The PDK used here is ASAP7 with modified .lib files: the timing, capacitance and power values were changed, while the .lef, .gds and wire RC files are unchanged. All results below are for the modified .lib, and differ from what the original PDK gives.

--- config.mk ---
export PLATFORM = asap7
export DESIGN_NAME = reg_write_arbiter
export DESIGN_NICKNAME = d
export VERILOG_FILES = /design/src/rtl/reg_write_arbiter_pkg.sv /design/src/rtl/reg_write_arbiter_rr_select.sv /design/src/rtl/reg_write_arbiter.sv
export SDC_FILE = /design/constraint.sdc
export NUM_CORES = 1
export LEC_CHECK = 0
export BC_NLDM_LIB_FILES = /design/modified/asap7sc7p5t_AO_RVT_FF_nldm_211120.lib /design/modified/asap7sc7p5t_INVBUF_RVT_FF_nldm_220122.lib /design/modified/asap7sc7p5t_OA_RVT_FF_nldm_211120.lib /design/modified/asap7sc7p5t_SIMPLE_RVT_FF_nldm_211120.lib /design/modified/asap7sc7p5t_SEQ_RVT_FF_nldm_220123.lib
export BUFFER_PORTS_ARGS = -buffer_cell BUFx3_ASAP7_75t_R
export CAP_MARGIN = 20
export CORE_ASPECT_RATIO = 0.5
export CORE_MARGIN = 3
export CORE_UTILIZATION = 47
export CORNER = BC
export CTS_CLUSTER_DIAMETER = 10
export DETAILED_ROUTE_END_ITERATION = 10
export PLACE_DENSITY = 0.78
export REMOVE_ABC_BUFFERS = 1
export SLEW_MARGIN = 20
export SYNTH_ARGS = -nofsm -noshare
export SYNTH_HDL_FRONTEND = slang
export SYNTH_SLANG_ARGS = --single-unit
--- constraint.sdc ---
# times in ps, capacitances in fF
create_clock -name clk -period 210 [get_ports clk]
set_clock_uncertainty 15 [all_clocks]
set_input_delay 31.5 -clock clk [delete_from_list [all_inputs] [get_ports clk]]
set_output_delay 31.5 -clock clk [all_outputs]
set_load 5 [all_outputs]
--- src/rtl/reg_write_arbiter_pkg.sv ---
// Shared definitions for the shared-register write arbiter.
//   arb_state_t : FSM state encoding (IDLE / BUSY / DONE). The spare
//                 encoding 2'd3 is illegal and recovers to IDLE.
package reg_write_arbiter_pkg;

  typedef enum logic [1:0] {
    ST_IDLE = 2'd0,
    ST_BUSY = 2'd1,
    ST_DONE = 2'd2
  } arb_state_t;

endpackage

--- src/rtl/reg_write_arbiter_rr_select.sv ---
// rr_select: combinational round-robin picker.
//   req      : per-requester request bits
//   lastId   : index of the previous winner
//   anyReq   : at least one request bit set
//   winnerId : first set req bit searching lastId+1, lastId+2, ... mod NREQ
module rr_select #(
  parameter int unsigned NREQ = 4,
  parameter int unsigned IDW  = 2
) (
  input  logic [NREQ-1:0] req,
  input  logic [IDW-1:0]  lastId,
  output logic            anyReq,
  output logic [IDW-1:0]  winnerId
);

  int unsigned idx;
  logic        found;

  always_comb begin
    anyReq   = |req;
    winnerId = '0;
    found    = 1'b0;
    idx      = 0;
    // Offset NREQ wraps back to lastId itself, so it is searched last.
    for (int unsigned k = 1; k <= NREQ; k++) begin
      idx = (32'(lastId) + k) % NREQ;
      if (!found && req[idx]) begin
        winnerId = idx[IDW-1:0];
        found    = 1'b1;
      end
    end
  end

endmodule

--- src/rtl/reg_write_arbiter.sv ---
// reg_write_arbiter: round-robin arbiter sharing one WIDTH-bit register
// (with synchronous clear) between NREQ requesters.
//   clk        : rising-edge clock
//   asyncReset : asynchronous active-high reset
//   req        : per-requester level write request, held until ack
//   wrData     : flattened write data, requester i at [i*WIDTH +: WIDTH]
//   syncClear  : synchronous clear of the shared register (wins over a write)
//   regQ       : shared register contents
//   ack        : registered one-hot one-cycle write-complete pulse
//   grantId    : index of current/last granted requester
//   busy       : high in BUSY and DONE states
module reg_write_arbiter
  import reg_write_arbiter_pkg::*;
#(
  parameter int unsigned NREQ  = 4,
  parameter int unsigned WIDTH = 8,
  parameter int unsigned IDW   = 2
) (
  input  logic                  clk,
  input  logic                  asyncReset,
  input  logic [NREQ-1:0]       req,
  input  logic [NREQ*WIDTH-1:0] wrData,
  input  logic                  syncClear,
  output logic [WIDTH-1:0]      regQ,
  output logic [NREQ-1:0]       ack,
  output logic [IDW-1:0]        grantId,
  output logic                  busy
);

  arb_state_t       state, state_n;
  logic [IDW-1:0]   lastId, lastId_n;
  logic [IDW-1:0]   grantId_n;
  logic [WIDTH-1:0] regQ_n;
  logic [NREQ-1:0]  ack_n;
  logic [WIDTH-1:0] selData;
  logic             anyReq;
  logic [IDW-1:0]   winnerId;

  rr_select #(
    .NREQ (NREQ),
    .IDW  (IDW)
  ) u_rr_select (
    .req      (req),
    .lastId   (lastId),
    .anyReq   (anyReq),
    .winnerId (winnerId)
  );

  // Data of the currently granted requester, sampled at the BUSY edge.
  always_comb begin
    selData = '0;
    for (int unsigned i = 0; i < NREQ; i++) begin
      if (grantId == IDW'(i)) selData = wrData[i*WIDTH +: WIDTH];
    end
  end

  always_ff @(posedge clk or posedge asyncReset) begin
    if (asyncReset) begin
      state   <= ST_IDLE;
      regQ    <= '0;
      ack     <= '0;
      grantId <= '0;
      lastId  <= IDW'(NREQ - 1);
    end else begin
      state   <= state_n;
      regQ    <= regQ_n;
      ack     <= ack_n;
      grantId <= grantId_n;
      lastId  <= lastId_n;
    end
  end

  always_comb begin
    state_n   = state;
    regQ_n    = regQ;
    ack_n     = '0;
    grantId_n = grantId;
    lastId_n  = lastId;
    case (state)
      ST_IDLE: begin
        if (syncClear) regQ_n = '0;
        if (anyReq) begin
          grantId_n = winnerId;
          state_n   = ST_BUSY;
        end
      end
      ST_BUSY: begin
        // Clear wins; the write stays pending and retries next cycle.
        if (syncClear) begin
          regQ_n = '0;
        end else begin
          regQ_n         = selData;
          ack_n[grantId] = 1'b1;
          lastId_n       = grantId;
          state_n        = ST_DONE;
        end
      end
      ST_DONE: begin
        if (syncClear) regQ_n = '0;
        state_n = ST_IDLE;
      end
      default: state_n = ST_IDLE;
    endcase
  end

  assign busy = (state == ST_BUSY) || (state == ST_DONE);

endmodule

--- asap7_excerpts/config.mk ---
# From asap7/config.mk (excerpt)
# A value set with ?= is a default, which the design's own settings replace.
export DONT_USE_CELLS          = *x1p*_ASAP7* *xp*_ASAP7*
export DONT_USE_CELLS          += SDF* ICG*
export IO_PLACER_H             ?= M4
export IO_PLACER_V             ?= M5
export PLACE_DENSITY ?= 0.60
export MIN_ROUTING_LAYER       ?= M2
export MIN_CLK_ROUTING_LAYER   ?= M4
export MAX_ROUTING_LAYER       ?= M7
--- asap7_excerpts/tech.lef ---
# From asap7/lef/asap7_tech_1x_201209.lef (excerpt)
LAYER M1
  TYPE ROUTING ;
  DIRECTION VERTICAL ;
  PITCH 0.036 ;
  WIDTH 0.018 ;
END M1
LAYER M2
  TYPE ROUTING ;
  DIRECTION HORIZONTAL ;
  WIDTH 0.018 ;
  PITCH 0.045 0.036 ;
END M2
LAYER M3
  TYPE ROUTING ;
  DIRECTION VERTICAL ;
  PITCH 0.036 ;
  WIDTH 0.018 ;
END M3
LAYER M4
  TYPE ROUTING ;
  DIRECTION HORIZONTAL ;
  PITCH 0.048 ;
  WIDTH 0.024 ;
END M4
LAYER M5
  TYPE ROUTING ;
  DIRECTION VERTICAL ;
  PITCH 0.048 ;
  WIDTH 0.024 ;
END M5
LAYER M6
  TYPE ROUTING ;
  DIRECTION HORIZONTAL ;
  PITCH 0.064 ;
  WIDTH 0.032 ;
END M6
LAYER M7
  TYPE ROUTING ;
  DIRECTION VERTICAL ;
  PITCH 0.064 ;
  WIDTH 0.032 ;
  TYPE ROUTING ;
  DIRECTION VERTICAL ;
END M7
# From asap7/lef/asap7sc7p5t_28_R_1x_220121a.lef (excerpt)
SITE asap7sc7p5t
  CLASS CORE ;
  SIZE 0.054 BY 0.270 ;
END asap7sc7p5t
--- asap7_excerpts/setRC.tcl ---
# From asap7/setRC.tcl (excerpt)
# kohm/um and fF/um, for estimates until the routed wires are extracted.
set_layer_rc -layer M2 -resistance 4.62311E-02 -capacitance 1.84542E-01
set_layer_rc -layer M3 -resistance 3.63251E-02 -capacitance 1.53955E-01
set_layer_rc -layer M4 -resistance 2.03083E-02 -capacitance 1.89434E-01
set_layer_rc -layer M5 -resistance 1.93005E-02 -capacitance 1.71593E-01
set_layer_rc -layer M6 -resistance 1.18619E-02 -capacitance 1.76146E-01
set_layer_rc -layer M7 -resistance 1.25311E-02 -capacitance 1.47030E-01
set_wire_rc -signal -resistance 3.23151E-02 -capacitance 1.73323E-01
set_wire_rc -clock -resistance 5.13971E-02 -capacitance 1.44549E-01
--- asap7_excerpts/modified/cells.lib ---
/* Modified .lib (not the original ASAP7 values) */
/* Excerpt of the modified library that the flow read. Cells: for some kinds of gate, the type with
   the most instances after synthesis (run 1). It also covers part of the worst setup path after
   synthesis (run 1). Some of that path's arcs have their delay table, with only the index points
   near the path's slews and loads. The other tables are samples, cut to their first index points.
   Units and nominal conditions, the same in each file, are given once. Everything else is left out.
   */
/* /design/modified/asap7sc7p5t_AO_RVT_FF_nldm_211120.lib (modified) */
library (asap7sc7p5t_AO_RVT_FF_nldm_211120) {
  delay_model : table_lookup;
  capacitive_load_unit (1,ff);
  leakage_power_unit : "1pW";
  time_unit : "1ps";
  voltage_unit : "1V";
  nom_voltage : 0.77;
  lu_table_template (delay_template_7x7_x1) {
    variable_1 : input_net_transition;
    variable_2 : total_output_net_capacitance;
  }
  cell (AO32x1_ASAP7_75t_R) {
    area : 0.11664;
    leakage_power () {
      value : 136.163;
    }
    pin (Y) {
      direction : output;
      function : "(A1 * A2 * A3) + (B1 * B2)";
      timing () {
        related_pin : "A1";
        timing_sense : positive_unate;
        timing_type : combinational;
        cell_rise (delay_template_7x7_x1) {
          index_1 ("5, 10, 20");
          index_2 ("0.72, 1.44");
          values ( \
            "16.2919, 18.892", \
            "17.6074, 20.2017", \
            "20.2522, 22.8421" \
          );
        }
      }
    }
    pin (A1) {
      direction : input;
      capacitance : 0.66156;
      rise_capacitance : 0.655729;
      fall_capacitance : 0.66156;
    }
    pin (A2) {
      direction : input;
      capacitance : 0.558987;
      rise_capacitance : 0.558987;
      fall_capacitance : 0.555002;
    }
    pin (A3) {
      direction : input;
      capacitance : 0.615763;
      rise_capacitance : 0.615763;
      fall_capacitance : 0.61146;
    }
    pin (B1) {
      direction : input;
      capacitance : 0.578232;
      rise_capacitance : 0.577339;
      fall_capacitance : 0.578232;
    }
    pin (B2) {
      direction : input;
      capacitance : 0.527276;
      rise_capacitance : 0.527276;
      fall_capacitance : 0.521166;
    }
  }
}
/* /design/modified/asap7sc7p5t_INVBUF_RVT_FF_nldm_220122.lib (modified) */
library (asap7sc7p5t_INVBUF_RVT_FF_nldm_211120) {
  lu_table_template (delay_template_7x7_x1) {
    variable_1 : input_net_transition;
    variable_2 : total_output_net_capacitance;
  }
  power_lut_template (power_template_7x7_x1) {
    variable_1 : input_transition_time;
    variable_2 : total_output_net_capacitance;
  }
  cell (BUFx2_ASAP7_75t_R) {
    area : 0.0729;
    leakage_power () {
      value : 94.8067;
    }
    pin (Y) {
      direction : output;
      function : "A";
    }
    pin (A) {
      direction : input;
      capacitance : 0.721303;
      rise_capacitance : 0.721303;
      fall_capacitance : 0.720883;
    }
  }
  cell (BUFx3_ASAP7_75t_R) {
    area : 0.08748;
    pin (Y) {
      direction : output;
      function : "A";
      timing () {
        related_pin : "A";
        timing_sense : positive_unate;
        timing_type : combinational;
        cell_rise (delay_template_7x7_x1) {
          index_1 ("10, 20, 40");
          index_2 ("5.76, 11.52");
          values ( \
            "14.3082, 18.6069", \
            "16.5195, 20.7834", \
            "19.489, 23.8277" \
          );
        }
      }
    }
    pin (A) {
      direction : input;
      capacitance : 0.866891;
      rise_capacitance : 0.866708;
      fall_capacitance : 0.866891;
    }
  }
  cell (INVx1_ASAP7_75t_R) {
    area : 0.04374;
    leakage_power () {
      value : 30.9854;
    }
    pin (Y) {
      direction : output;
      function : "!A";
      timing () {
        related_pin : "A";
        timing_sense : negative_unate;
        timing_type : combinational;
        cell_rise (delay_template_7x7_x1) {
          index_1 ("40, 80, 160");
          index_2 ("0.72, 1.44, 2.88");
          values ( \
            "9.49773, 12.6167, 17.5814", \
            "12.7657, 17.048, 23.666", \
            "17.5258, 23.2103, 32.0281" \
          );
        }
      }
      internal_power () {
        related_pin : "A";
        rise_power (power_template_7x7_x1) {
          index_1 ("5, 10, 20");
          index_2 ("0.72, 1.44");
          values ( \
            "0.143625, 0.14792", \
            "0.138286, 0.140871", \
            "0.140151, 0.141161" \
          );
        }
      }
    }
    pin (A) {
      direction : input;
      capacitance : 0.943528;
      rise_capacitance : 0.943476;
      fall_capacitance : 0.943528;
    }
  }
}
/* /design/modified/asap7sc7p5t_OA_RVT_FF_nldm_211120.lib (modified) */
library (asap7sc7p5t_OA_RVT_FF_nldm_211120) {
  lu_table_template (delay_template_7x7_x1) {
    variable_1 : input_net_transition;
    variable_2 : total_output_net_capacitance;
  }
  power_lut_template (power_template_7x7_x1) {
    variable_1 : input_transition_time;
    variable_2 : total_output_net_capacitance;
  }
  cell (OA21x2_ASAP7_75t_R) {
    area : 0.10206;
    leakage_power () {
      value : 125.497;
    }
    pin (Y) {
      direction : output;
      function : "(A1 * B) + (A2 * B)";
      timing () {
        related_pin : "A1";
        timing_sense : positive_unate;
        timing_type : combinational;
        cell_rise (delay_template_7x7_x1) {
          index_1 ("5, 10, 20");
          index_2 ("1.44, 2.88, 5.76");
          values ( \
            "18.3049, 21.2666, 26.3398", \
            "20.0153, 22.9777, 28.0469", \
            "23.2947, 26.2266, 31.2854" \
          );
        }
      }
      internal_power () {
        related_pin : "B";
        when : "(!A1 * A2)";
        rise_power (power_template_7x7_x1) {
          index_1 ("5, 10");
          index_2 ("1.44, 2.88");
          values ( \
            "0.165825, 0.173499", \
            "0.161319, 0.168484" \
          );
        }
      }
    }
    pin (A1) {
      direction : input;
      capacitance : 0.927536;
      rise_capacitance : 0.91518;
      fall_capacitance : 0.927536;
    }
    pin (A2) {
      direction : input;
      capacitance : 0.972735;
      rise_capacitance : 0.972735;
      fall_capacitance : 0.972632;
    }
    pin (B) {
      direction : input;
      capacitance : 0.954481;
      rise_capacitance : 0.954481;
      fall_capacitance : 0.943878;
    }
  }
}
/* /design/modified/asap7sc7p5t_SIMPLE_RVT_FF_nldm_211120.lib (modified) */
library (asap7sc7p5t_SIMPLE_RVT_FF_nldm_250407) {
  lu_table_template (delay_template_7x7) {
    variable_1 : input_net_transition;
    variable_2 : total_output_net_capacitance;
  }
  cell (AND2x2_ASAP7_75t_R) {
    area : 0.08748;
    cell_leakage_power : 76.7672;
    leakage_power () {
      value : 76.7672;
    }
    pin (Y) {
      direction : output;
      function : "(A * B)";
    }
    pin (A) {
      direction : input;
      capacitance : 0.746496;
      rise_capacitance : 0.746496;
      fall_capacitance : 0.731592;
    }
    pin (B) {
      direction : input;
      capacitance : 0.761655;
      rise_capacitance : 0.760503;
      fall_capacitance : 0.761655;
    }
  }
  cell (AND3x1_ASAP7_75t_R) {
    area : 0.08748;
    pin (Y) {
      direction : output;
      function : "(A * B * C)";
      timing () {
        related_pin : "C";
        timing_sense : positive_unate;
        timing_type : combinational;
        cell_rise (delay_template_7x7) {
          index_1 ("5, 10, 20, 40");
          index_2 ("0.72, 1.44, 2.88");
          values ( \
            "19.1905, 22.1081, 27.0945", \
            "19.9405, 22.8528, 27.842", \
            "21.2829, 24.205, 29.2076", \
            "23.2173, 26.221, 31.3086" \
          );
        }
      }
    }
    pin (A) {
      direction : input;
      capacitance : 0.862385;
      rise_capacitance : 0.861197;
      fall_capacitance : 0.862385;
    }
    pin (B) {
      direction : input;
      capacitance : 0.80843;
      rise_capacitance : 0.80843;
      fall_capacitance : 0.793684;
    }
    pin (C) {
      direction : input;
      capacitance : 0.85195;
      rise_capacitance : 0.85195;
      fall_capacitance : 0.836191;
    }
  }
  cell (NAND2x1_ASAP7_75t_R) {
    area : 0.08748;
    cell_leakage_power : 69.3717;
    leakage_power () {
      value : 69.3717;
    }
    pin (Y) {
      direction : output;
      function : "(!A) + (!B)";
      timing () {
        related_pin : "A";
        timing_sense : negative_unate;
        timing_type : combinational;
        cell_rise (delay_template_7x7) {
          index_1 ("5, 10, 20");
          index_2 ("0.72, 1.44");
          values ( \
            "7.59984, 9.56206", \
            "9.2061, 11.18", \
            "12.0484, 14.3971" \
          );
        }
      }
    }
    pin (A) {
      direction : input;
      capacitance : 1.2732;
      rise_capacitance : 1.2732;
      fall_capacitance : 1.23347;
    }
    pin (B) {
      direction : input;
      capacitance : 1.27505;
      rise_capacitance : 1.27315;
      fall_capacitance : 1.27505;
    }
  }
  cell (NOR2x1_ASAP7_75t_R) {
    area : 0.08748;
    cell_leakage_power : 44.038;
    leakage_power () {
      value : 44.038;
    }
    pin (Y) {
      direction : output;
      function : "(!A * !B)";
      timing () {
        related_pin : "A";
        timing_sense : negative_unate;
        timing_type : combinational;
        cell_rise (delay_template_7x7) {
          index_1 ("5, 10");
          index_2 ("0.72, 1.44, 2.88");
          values ( \
            "7.20765, 9.21438, 13.1393", \
            "8.5023, 10.5731, 14.5176" \
          );
        }
      }
    }
    pin (A) {
      direction : input;
      capacitance : 1.12212;
      rise_capacitance : 1.08433;
      fall_capacitance : 1.12212;
    }
    pin (B) {
      direction : input;
      capacitance : 1.13732;
      rise_capacitance : 1.13732;
      fall_capacitance : 1.1353;
    }
  }
  cell (OR3x1_ASAP7_75t_R) {
    area : 0.08748;
    cell_leakage_power : 133.236;
    leakage_power () {
      value : 133.236;
    }
    pin (Y) {
      direction : output;
      function : "(A) + (B) + (C)";
      timing () {
        related_pin : "A";
        timing_sense : positive_unate;
        timing_type : combinational;
        cell_rise (delay_template_7x7) {
          index_1 ("5, 10");
          index_2 ("0.72, 1.44, 2.88");
          values ( \
            "11.4834, 13.876, 18.3607", \
            "13.101, 15.4967, 19.99" \
          );
        }
      }
    }
    pin (A) {
      direction : input;
      capacitance : 0.679843;
      rise_capacitance : 0.679843;
      fall_capacitance : 0.678566;
    }
    pin (B) {
      direction : input;
      capacitance : 0.637714;
      rise_capacitance : 0.625518;
      fall_capacitance : 0.637714;
    }
    pin (C) {
      direction : input;
      capacitance : 0.672119;
      rise_capacitance : 0.65849;
      fall_capacitance : 0.672119;
    }
  }
  cell (TIEHIx1_ASAP7_75t_R) {
    area : 0.04374;
    cell_leakage_power : 1.11565;
    leakage_power () {
      value : 1.11565;
    }
    pin (H) {
      direction : output;
      function : "1";
    }
  }
  cell (XOR2x2_ASAP7_75t_R) {
    area : 0.16038;
    cell_leakage_power : 238.157;
    leakage_power () {
      value : 238.157;
    }
    pin (Y) {
      direction : output;
      function : "(A * !B) + (!A * B)";
      timing () {
        related_pin : "A";
        timing_sense : non_unate;
        timing_type : combinational;
        cell_rise (delay_template_7x7) {
          index_1 ("5, 10");
          index_2 ("1.44, 2.88, 5.76");
          values ( \
            "32.8593, 36.5368, 42.797", \
            "34.9465, 38.6299, 44.8889" \
          );
        }
      }
    }
    pin (A) {
      direction : input;
      capacitance : 1.47382;
      rise_capacitance : 1.3597;
      fall_capacitance : 1.47382;
    }
    pin (B) {
      direction : input;
      capacitance : 1.60098;
      rise_capacitance : 1.60098;
      fall_capacitance : 1.5913;
    }
  }
}
/* /design/modified/asap7sc7p5t_SEQ_RVT_FF_nldm_220123.lib (modified) */
library (asap7sc7p5t_SEQ_RVT_FF_nldm_220123) {
  lu_table_template (delay_template_7x7) {
    variable_1 : input_net_transition;
    variable_2 : total_output_net_capacitance;
  }
  power_lut_template (passive_power_template_7x1) {
    variable_1 : input_transition_time;
  }
  cell (DFFASRHQNx1_ASAP7_75t_R) {
    area : 0.37908;
    leakage_power () {
      value : 171.604;
    }
    pin (QN) {
      direction : output;
      function : "IQN";
      timing () {
        related_pin : "CLK";
        timing_sense : non_unate;
        timing_type : rising_edge;
        cell_fall (delay_template_7x7) {
          index_1 ("5, 10, 20");
          index_2 ("1.44, 2.88, 5.76");
          values ( \
            "51.7641, 59.8484, 72.1791", \
            "53.7317, 61.817, 74.1439", \
            "57.3106, 65.4068, 77.7344" \
          );
        }
      }
    }
    pin (CLK) {
      direction : input;
      capacitance : 0.608814;
      rise_capacitance : 0.608814;
      fall_capacitance : 0.608579;
      internal_power () {
        when : "(!D * !RESETN * !SETN * !QN)";
        rise_power (passive_power_template_7x1) {
          index_1 ("5, 10, 20");
          values ( \
            "0.29436, 0.290101, 0.285975" \
          );
        }
      }
    }
    pin (D) {
      direction : input;
      capacitance : 0.754349;
      rise_capacitance : 0.754349;
      fall_capacitance : 0.750818;
    }
    pin (RESETN) {
      direction : input;
      capacitance : 0.97152;
      rise_capacitance : 0.97152;
      fall_capacitance : 0.968367;
    }
    pin (SETN) {
      direction : input;
      capacitance : 1.409;
      rise_capacitance : 1.40615;
      fall_capacitance : 1.409;
    }
    ff (IQN,IQNN) {
      clear : "!SETN";
      clocked_on : "CLK";
      next_state : "!D";
      preset : "!RESETN";
    }
  }
}
(results with the modified .lib)
# ---- The excerpt's cells in the synthesized netlist (run 1)
# cell_type count total_area_um2
set synth_cells_by_type {}
lappend synth_cells_by_type {INVx1 40 1.750}
lappend synth_cells_by_type {DFFASRHQNx1 18 6.823}
lappend synth_cells_by_type {OA21x2 12 1.225}
lappend synth_cells_by_type {NAND2x1 12 1.050}
lappend synth_cells_by_type {OR3x1 9 0.787}
lappend synth_cells_by_type {AO32x1 8 0.933}
lappend synth_cells_by_type {AND2x2 5 0.437}
lappend synth_cells_by_type {BUFx2 5 0.364}
lappend synth_cells_by_type {AND3x1 4 0.350}
lappend synth_cells_by_type {BUFx3 3 0.262}
lappend synth_cells_by_type {XOR2x2 1 0.160}
lappend synth_cells_by_type {NOR2x1 1 0.087}
lappend synth_cells_by_type {TIEHIx1 1 0.044}
lappend synth_cells_by_type {{types not in the excerpt (15)} 25 2.974}
lappend synth_cells_by_type {{all cells} 144 17.248}

# ---- Worst setup path after synthesis (run 1), arc by arc
# Ideal clock, no wire load.
dict set report synth_launch {
  kind {register -> register}
  launch_clk_at_ps 0.0
}
# cell_type arc edge_in_out in_slew_ps fanout load_fF cell_delay_ps t_out_ps
set synth_path_arcs {}
lappend synth_path_arcs {DFFASRHQNx1 CLK->QN rise->fall 0.0 5 5.21 67.9 67.9}
lappend synth_path_arcs {INVx1 A->Y fall->rise 48.5 2 1.61 14.2 82.0}
lappend synth_path_arcs {AND3x2 A->Y rise->rise 17.3 7 5.94 34.9 116.9}
lappend synth_path_arcs {BUFx3 A->Y rise->rise 27.2 10 7.88 19.2 136.1}
lappend synth_path_arcs {AND3x1 C->Y rise->rise 15.5 1 0.75 20.8 156.9}
dict set report synth_capture {
  arrival_time_ps 156.9
  t_required_ps 175.8
  setup_slack_ps 18.8
}

(results with the modified .lib)
==> run_results.csv, run 1 <==
group,metric,value,unit
cells_and_area,design_area,23.81,um2
synthesis,synthTopCellsByCount,"40 x INVx1, 18 x DFFASRHQNx1, 12 x NAND2x1, 12 x OA21x2",
floorplan,fp.dieH,10.28,um
cells_and_area,final_cells,246,
cells_and_area,postLayoutCoreUtil,73.82,%
detailed_routing,dr.pass1.iters,2,
clock_network,cts_tree,"built",
synthesis,ys_seq_elements,18,
detailed_routing,wirelength,483,um
synthesis,synthTopCellsByArea,"DFFASRHQNx1 40%, INVx1 10%, OA21x2 7.1%, NAND2x1 6.1%, OA211x2 6.1%",
outcome,violations,"negative hold slack",
detailed_routing,m3_length,198,um
detailed_routing,drt-initial-drc-count,80,
timing,rsz0062_at_grt,"false",
global_routing,grt_use_total,3.876,%
detailed_routing,vias,1506,
placed_design,hpwl,407.9,um
floorplan,design.die.area,149.8,um2
worst_setup_path,cp.arrival,154,ps
cells_and_area,layout-drive-gt1-share,44.50,%
timing,setup_viol_count_final,0,
synthesis,synth-xor-area-share,0.9298,%
detailed_routing,remaining_drc_errors,0,
worst_setup_path,required,164,ps
placed_design,place_congestion,0.5056,
clock_network,cts_sinks,18,
global_routing,grt_pass1_vias,1432,
detailed_routing,highest_layer,"M5",
worst_setup_path,cp-start-kind,"flip-flop",
clock_network,clk_latency,28,ps
detailed_routing,drt-m2-wl,133,um
timing,maxSlewHeadroom,64.65,%
worst_setup_path,critPathKind,"flip-flop to output pin",
placed_design,port-buffer-count,53,
synthesis,synthAdderAreaFrac,0,%
outcome,status,"finished, violations left",
timing,max_freq,4.985,GHz
worst_hold_path,worstHoldPathType,"input port to asynchronous set/reset pin",
timing,slew_violations,0,
clock_network,clockRootBuffer,"BUFx2",
synthesis,ys_types,28,
clock_network,cts-buffers-inserted,3,
pwr,power.leakage,14.20,nW
floorplan,die_x,14.57,um
timing,min_period_over_period,95.52,%
detailed_routing,via_per_inst,6.122,
detailed_routing,post_drt_wl_per_cell,1.963,um
timing,layout_min_cycle_time,200.6,ps
synthesis,yosysMostFrequentCell,"INVx1",
global_routing,grt_max_degree,20,
pwr,ir_worst_vdd,6.814,mV
placed_design,dp.cells,240,
synthesis,synth_comb_area_leader,"compound AO/OA/AOI/OAI gates",
worst_setup_path,cp-end-kind,"output pin",
run,drv_cap,0,
timing,hold_ws,-0.9195,ps
synthesis,synth_top_area_cell,"DFFASRHQNx1",
detailed_routing,wl_m4,60,um
synthesis,synth.top_cell.area_share,39.56,%
timing,hold_violations,4,
global_routing,grt-ovfl-total,0,
placed_design,placed_area,23.34,um2
floorplan,num_rows,14,
synthesis,synthSimpleGateAreaFrac,19.70,%
timing,tightest_slew,113.1,ps
synthesis,synth_compound_gate_area_share,25.44,%
placed_design,pre_cts_slack,22.21,ps
floorplan,core_area,32.25,um2
cells_and_area,fin_nets,259,
synthesis,async_flop_share,100.0,%
synthesis,netlist_instances,144,
synthesis,syn_avg_cell_area,0.1198,um2
synthesis,seq_area_frac_synth,39.56,%
detailed_routing,antenna_left,0,
clock_network,cts.clk_slew.worst_paths,20,ps
floorplan,initial_core_util,53.48,%
synthesis,syn_area,17.25,um2
timing,worst_slack,9.401,ps
synthesis,yosys_warnings,1,
cells_and_area,antenna_cells,0,
cells_and_area,area_growth,38.04,%
clock_network,htree_levels,1,
clock_network,clock_path_buffers,2,
worst_setup_path,crit_fanout,3,
synthesis,synth-main-ff-cell,"DFFASRHQNx1",
global_routing,grt_first_pass_wirelength,733,um
floorplan,io_pins,54,
pwr,power_density,33310,nW/um2
[layout make-up]
type                            instances  area, um2
Timing Repair Buffer                   62      5.409
Tap cell                               28     0.8165
Clock buffer                            3     0.2187
Multi-Input combinational cell         76      7.946
Fill cell                             199      8.442
Tie cell                               18     0.7873
Sequential cell                        18      6.823
Inverter                               41      1.808
[cell families (layout without fill, tap and decap cells)]
logic type | after synthesis | in the layout
simple gates | 37 | 37
flops | 18 | 18
compound gates | 38 | 38
xor+xnor | 1 | 1
buf+inv | 49 | 106
other cells | 1 | 18
[cell usage in the layout, fill, tap and decap left out, drive strengths merged, types with 3 or more instances in the layout]
cell type	Yosys	layout
AND2	5	5
AND3	5	5
AO21	3	3
AO32	8	8
BUF	8	65
DFFASRHQN	18	18
INV	41	41
NAND2	13	13
OA21	12	12
OA211	9	9
OR3	10	10
TIEHI	1	18
[worst paths after layout]
| check | startpoint | to | slack (ps) | depth (start not counted) |
|---|---|---|---|---|
| hold reg to reg | regQ[4] | regQ[4] | 40 | 2 |
| max in group asynchronous | asyncReset | lastId[1] | 125 | 2 |
| hold / removal | asyncReset | ack[1] | -0.9 | 2 |
| setup / recovery | state[0] | busy | 9 | 3 |
| setup reg to reg | state[0] | regQ[0] | 18 | 4 |
| min in group clk | syncClear | state[0] | 7 | 3 |
[per-layer routing]
layer  GRT usage (%)  vias up
M1                 -      603
M2             6.155      757
M3             6.717       97
M4             2.044       49
M5             4.500        0
M6                 0        0
M7                 0        -
[per-stage QoR]
step | hold slack [ps] | power, mW | setup TNS [ps]
2_1_floorplan | 17.10 | 0.6057 | -731.6
3_3_place_gp | 31.07 | 0.7277 | 0
3_5_place_dp | 30.97 | 0.7327 | 0
4_1_cts | 0.3707 | 0.7933 | 0
5_1_grt | 0.1355 | 0.8258 | 0
6_report | -0.9195 | 0.7931 | 0
[timing repair]
action                                 4_1_cts  5_1_grt
pin swaps                                    0        0
setup endpoints to repair                    1        1
hold buffers                                 1        0
resized for setup                            0        0
setup buffers                                1        1
endpoints found under the hold margin        1        0
[where the power goes]
part / leakage [nW] / switching, mW / internal (mW) / total (mW)
Sequential: 1.78 / 0.0269 / 0.153 / 0.179
Clock: 0.142 / 0.0450 / 0.0148 / 0.0598
Combinational: 12.3 / 0.338 / 0.216 / 0.554
[critical path, cell delays in order, from the launching register on]
cell         delay [ps]
DFFASRHQNx1          60
BUFx3                17
XOR2x2               34
BUFx3                14
[registers in the layout, indices dropped and copies added (netlist names)]
name / cells
grantId: 2
state: 2
ack: 4
lastId: 2
regQ: 8
Note: power is estimated with default switching activity, not from simulation.
==> run 2, diff against run 1 <==
--- a/config.mk
+++ b/config.mk
@@ -14,6 +14,7 @@
 export CORNER = BC
 export CTS_CLUSTER_DIAMETER = 10
 export DETAILED_ROUTE_END_ITERATION = 10
+export MAX_ROUTING_LAYER = M5
 export PLACE_DENSITY = 0.78
 export REMOVE_ABC_BUFFERS = 1
 export SLEW_MARGIN = 20
(results with the modified .lib)
==> run_results.csv, run 2 (synthesis gave the netlist of run 1 again) <==
group,metric,value,unit
timing,worst_slack,9.490,ps
worst_setup_path,cp-start-kind,"flip-flop",
worst_setup_path,path_buf_inv,2,
worst_setup_path,crit_family,"flip-flops",
pwr,combPwrFrac,69.9,%
detailed_routing,drt-initial-drc-count,38,
floorplan,num_rows,14,
detailed_routing,antenna_left,0,
timing,max_freq,4.987,GHz
cells_and_area,mostFrequentLayoutCell,"BUFx3",
cells_and_area,multi_input_area,7.946,um2
cells_and_area,postLayoutCoreUtil,73.82,%
floorplan,io_pins,54,
timing,layout_min_cycle_time,200.5,ps
timing,slew_violations,0,
clock_network,htree_levels,1,
global_routing,grt_max_degree,20,
outcome,status,"finished, violations left",
detailed_routing,dr.pass1.iters,4,
timing,setup_viol_count_final,0,
worst_setup_path,crit_fanout,3,
cells_and_area,num-fill-cells,192,
worst_setup_path,crit_path_cell_trace,"BUFx3 > XOR2x2 > BUFx3",
cells_and_area,ff_latch_area,6.823,um2
timing,hold_violations,2,
timing,min_period_over_period,95.48,%
worst_setup_path,critPathKind,"flip-flop to output pin",
clock_network,cts_tree,"built",
global_routing,grt-ovfl-total,0,
placed_design,placed_area,23.34,um2
worst_setup_path,cp-end-kind,"output pin",
run,drv_cap,0,
floorplan,design.die.area,149.8,um2
placed_design,port-buffer-count,53,
timing,setup_tns,0,ps
pwr,power.leakage,14.20,nW
clock_network,cts-buffers-inserted,3,
cells_and_area,antenna_cells,0,
pwr,swShare,51.63,%
clock_network,clk_latency,28,ps
cells_and_area,layout-drive-gt1-share,44.50,%
timing,rsz0062_at_grt,"false",
clock_network,clockRootBuffer,"BUFx2",
detailed_routing,remaining_drc_errors,0,
placed_design,hpwl,408.3,um
worst_hold_path,worstHoldPathType,"input port to asynchronous set/reset pin",
cells_and_area,most-common-layout-cells,"61 x BUFx3, 40 x INVx1, 18 x DFFASRHQNx1, 18 x TIEHIx1",
timing,hold_ws,-0.5700,ps
floorplan,die_x,14.57,um
cells_and_area,area_growth,38.04,%
floorplan,core_area,32.25,um2
worst_setup_path,cpPeakStageDelay,60,ps
worst_setup_path,required,164,ps
cells_and_area,largest_register,"regQ",
global_routing,grt_use_total,5.030,%
outcome,violations,"negative hold slack",
detailed_routing,wirelength,483,um
detailed_routing,via_per_inst,6.154,
detailed_routing,post_drt_wl_per_cell,1.963,um
timing,tightest_slew,114.3,ps
placed_design,place_congestion,0.5475,
worst_setup_path,cp_common_cell,"BUFx3",
pwr,intPower,0.3834,mW
detailed_routing,vias,1514,
cells_and_area,largest_registers,"regQ x8, ack x4",
clock_network,cts_sinks,18,
worst_setup_path,crit_slowest_cell,"DFFASRHQNx1",
pwr,power_density,33290,nW/um2
worst_setup_path,cp.arrival,154,ps
clock_network,cts.clk_slew.worst_paths,20,ps
placed_design,pre_cts_slack,22.24,ps
pwr,ir_worst_vdd,7.054,mV
global_routing,grt_pass1_vias,1419,
cells_and_area,largest_reg_flops,8,
clock_network,cts_resized,0,
pwr,switchingPower,0.4092,mW
pwr,clkPwrFrac,7.5,%
timing,maxSlewHeadroom,64.27,%
floorplan,initial_core_util,53.48,%
global_routing,grt_first_pass_wirelength,735,um
floorplan,fp.dieH,10.28,um
pwr,power_frac_seq,22.7,%
cells_and_area,design_area,23.81,um2
cells_and_area,fin_nets,259,
clock_network,clock_path_buffers,2,
==> run 2: cell counts in the layout (fill, tap and decap cells not counted) <==
No cell type changed its count.
==> run 2: metrics by stage <==
| stage | hold WS [ps] | power, mW | instances |
|---|---|---|---|
| 2_1_floorplan | 17.10 | 0.6057 | 153 |
| 3_5_place_dp | 30.98 | 0.7330 | 240 |
| 5_1_grt | 0.4975 | 0.8254 | 246 |
| 3_3_place_gp | 31.08 | 0.7277 | 240 |
| 4_1_cts | 0.07797 | 0.7940 | 245 |
| 6_report | -0.5700 | 0.7925 | 246 |
==> run 2: layout make-up <==
class,count,area share [%]
Sequential cell,18,28.66
Clock buffer,3,0.9186
Tie cell,18,3.307
Timing Repair Buffer,62,22.72
Tap cell,28,3.429
Multi-Input combinational cell,76,33.37
Inverter,41,7.593
==> run 2: what timing repair did <==
item | 4_1_cts | 5_1_grt
hold buffers | 1 | 0
endpoints found under the setup margin | 1 | 1
hold endpoints to repair | 1 | 0
pin swaps | 0 | 0
setup buffers | 1 | 1
==> run 2: layer usage <==
layer | part of all wire, % | track usage, % | wire [um]
M7 | 0 | - | 0
M6 | 0 | - | 0
M5 | 17 | 3.812 | 82
M4 | 10 | 1.861 | 50
M3 | 43 | 7.250 | 208
M2 | 29 | 6.268 | 141
==> run 2: worst reg2reg max path, stage delays in order (launching register included) <==
cell         delay [ps]
DFFASRHQNx1          60
BUFx3                16
INVx1                 7
AND3x2               47
AO32x1               31
==> run 2: final timing paths <==
path,cells after the start,slack [ps],endpoint,start
max,3,9,busy,state[0]
min,2,-0.6,ack[1],asyncReset
max reg2reg,4,18,regQ[7],state[0]
min reg2reg,2,40,regQ[2],regQ[2]
max in group asynchronous,2,124,lastId[1],asyncReset
min in group clk,3,7,state[0],syncClear
==> run 2: power by group through the flow <==
stage	clock network [mW]	logic (mW)	registers, mW
floorplan	0	0.353	0.253
global placement	0	0.543	0.185
detailed placement	0	0.547	0.186
CTS	0.0600	0.553	0.181
global route	0.0631	0.581	0.182
finish	0.0591	0.554	0.180
==> run 3, diff against run 2 <==
--- a/config.mk
+++ b/config.mk
@@ -15,7 +15,7 @@
 export CTS_CLUSTER_DIAMETER = 10
 export DETAILED_ROUTE_END_ITERATION = 10
 export MAX_ROUTING_LAYER = M5
-export PLACE_DENSITY = 0.78
+export PLACE_DENSITY = 0.86
 export REMOVE_ABC_BUFFERS = 1
 export SLEW_MARGIN = 20
 export SYNTH_ARGS = -nofsm -noshare
(results with the modified .lib)
==> run_results.csv, run 3 (synthesis gave the netlist of run 1 again) <==
group,metric,value,unit
placed_design,port-buffer-count,53,
clock_network,cts_resized,0,
floorplan,core_area,32.25,um2
worst_setup_path,crit_family,"flip-flops",
global_routing,grt_pass1_vias,1475,
timing,slew_violations,0,
worst_hold_path,worstHoldPathType,"input port to flip-flop",
timing,hold_ws,5.691,ps
pwr,power.leakage,14.17,nW
floorplan,die_x,14.57,um
clock_network,clk_latency,28,ps
detailed_routing,remaining_drc_errors,0,
cells_and_area,largest_register,"regQ",
pwr,combPwrFrac,69.8,%
worst_setup_path,rrSetupSlack,9,ps
pwr,finalPower,0.7861,mW
worst_setup_path,cpPeakStageDelay,59,ps
floorplan,fp.dieH,10.28,um
clock_network,cts.clk_slew.worst_paths,20,ps
cells_and_area,postLayoutCoreUtil,73.78,%
worst_setup_path,cp.arrival,198,ps
timing,tightest_slew,112.2,ps
detailed_routing,post_drt_wl_per_cell,1.923,um
floorplan,initial_core_util,53.48,%
run,drv_cap,0,
worst_setup_path,crit_slowest_cell,"DFFASRHQNx1",
worst_setup_path,reg2regPathDepth,4,
worst_setup_path,worstSetupStartpoint,"grantId[1]",
floorplan,design.die.area,149.8,um2
pwr,switchingPower,0.4057,mW
worst_setup_path,worstReg2RegStart,"grantId[1]",
timing,rsz0062_at_grt,"false",
timing,min_period_over_period,95.76,%
timing,max_freq,4.973,GHz
timing,hold_violations,0,
pwr,power_frac_seq,22.6,%
pwr,power_density,33040,nW/um2
floorplan,num_rows,14,
placed_design,place_congestion,0.5651,
worst_setup_path,cp-start-kind,"flip-flop",
cells_and_area,mostFrequentLayoutCell,"BUFx3",
timing,layout_min_cycle_time,201.1,ps
cells_and_area,largest_registers,"regQ x8, ack x4",
global_routing,grt_max_degree,24,
cells_and_area,antenna_cells,0,
pwr,clkPwrFrac,7.6,%
worst_setup_path,crit_path_cell_trace,"BUFx3 > NAND2x2 > OA21x2 > AO32x1",
worst_setup_path,critPathKind,"flip-flop to flip-flop",
pwr,intPower,0.3804,mW
clock_network,htree_levels,1,
clock_network,cts_sinks,18,
cells_and_area,most-common-layout-cells,"60 x BUFx3, 40 x INVx1, 18 x DFFASRHQNx1, 18 x TIEHIx1",
timing,setup_viol_count_final,0,
global_routing,grt-ovfl-total,0,
detailed_routing,dr.pass1.iters,4,
placed_design,hpwl,410.6,um
clock_network,cts_tree,"built",
worst_setup_path,r2r_end,"regQ[0]",
worst_hold_path,min_from,"syncClear",
pwr,swShare,51.61,%
worst_setup_path,path_buf_inv,1,
worst_setup_path,required,207,ps
cells_and_area,largest_reg_flops,8,
detailed_routing,via_per_inst,6.073,
worst_setup_path,crit_fanout,23,
cells_and_area,fin_nets,259,
cells_and_area,area_growth,37.96,%
clock_network,cts-buffers-inserted,3,
clock_network,clock_path_buffers,2,
cells_and_area,layout-drive-gt1-share,44.50,%
detailed_routing,wirelength,473,um
detailed_routing,drt-initial-drc-count,23,
pwr,ir_worst_vdd,7.182,mV
cells_and_area,num-fill-cells,180,
detailed_routing,vias,1494,
floorplan,io_pins,54,
global_routing,grt_use_total,4.865,%
timing,maxSlewHeadroom,64.93,%
worst_hold_path,min_delay_path_depth,3,
worst_hold_path,whs_endpoint,"state[0]",
global_routing,grt_first_pass_wirelength,709,um
detailed_routing,antenna_left,0,
outcome,status,"complete, no violations",
worst_setup_path,cp-end-kind,"flip-flop",
clock_network,clockRootBuffer,"BUFx2",
-- run 3: changes by cell type in the layout (fill, tap and decap cells not counted) --
cell / change
BUFx2: +1
BUFx3: -1
-- run 3: final cells by class --
class                   instances  area, um2  area share, %
repair buffers                 62      5.395          22.67
inverters                      41      1.808          7.598
clock buffers                   3     0.2187         0.9191
flip-flops and latches         18      6.823          28.68
tie cells                      18     0.7873          3.309
well taps                      28     0.8165          3.431
multi-input cells              76      7.946          33.39
-- run 3: worst max-delay path by stage --
| stage | endpoint | slack (ps) | depth (start not counted) |
|---|---|---|---|
| after detailed placement | regQ[0] | 20 | 4 |
| after floorplan | regQ[0] | -66 | 3 |
| after global placement | regQ[6] | 23 | 4 |
| after global routing | busy | 5 | 3 |
| after CTS | busy | 2 | 3 |
| final | regQ[0] | 9 | 4 |
-- run 3: timing repair --
item,CTS,global route
hold endpoints to repair,3,0
hold buffers,2,0
endpoints found under the setup margin,1,1
setup buffers,1,1
-- run 3: metrics by stage --
step | cell area, um2 | TNS [ps] | setup slack, ps | std cells
finish | 23.79 | 0 | 8.897 | 246
global route | 23.79 | 0 | 5.398 | 246
CTS | 23.71 | 0 | 1.711 | 245
detailed placement | 23.26 | 0 | 20.33 | 239
global placement | 23.26 | 0 | 22.72 | 239
floorplan | 17.36 | -731.6 | -65.90 | 153
-- run 3: power by group through the flow --
stage                     clock network (mW)  registers [mW]  logic [mW]
after floorplan                            0           0.253       0.353
after global placement                     0           0.184       0.535
after detailed placement                   0           0.185       0.541
after CTS                             0.0607           0.180       0.547
after global routing                  0.0640           0.180       0.573
final                                 0.0594           0.178       0.549
-- run 3: per-layer routing --
| layer | vias up | wire length, um | global-route usage [%] |
|---|---|---|---|
| M4 | 56 | 56 | 1.939 |
| M6 | 0 | 0 | - |
| M7 | - | 0 | - |
| M5 | 0 | 83 | 4.103 |
| M3 | 96 | 211 | 7.112 |
| M2 | 739 | 122 | 5.472 |
| M1 | 603 | - | - |
-- run 3: worst register-to-register path: cells and delay by family, from the launching register on --
kind | cells | stage delay [ps]
DFF | 1 | 59
AOI/OAI and AO/OA | 2 | 46
buffers and inverters | 1 | 27
and+or+nand+nor | 1 | 38
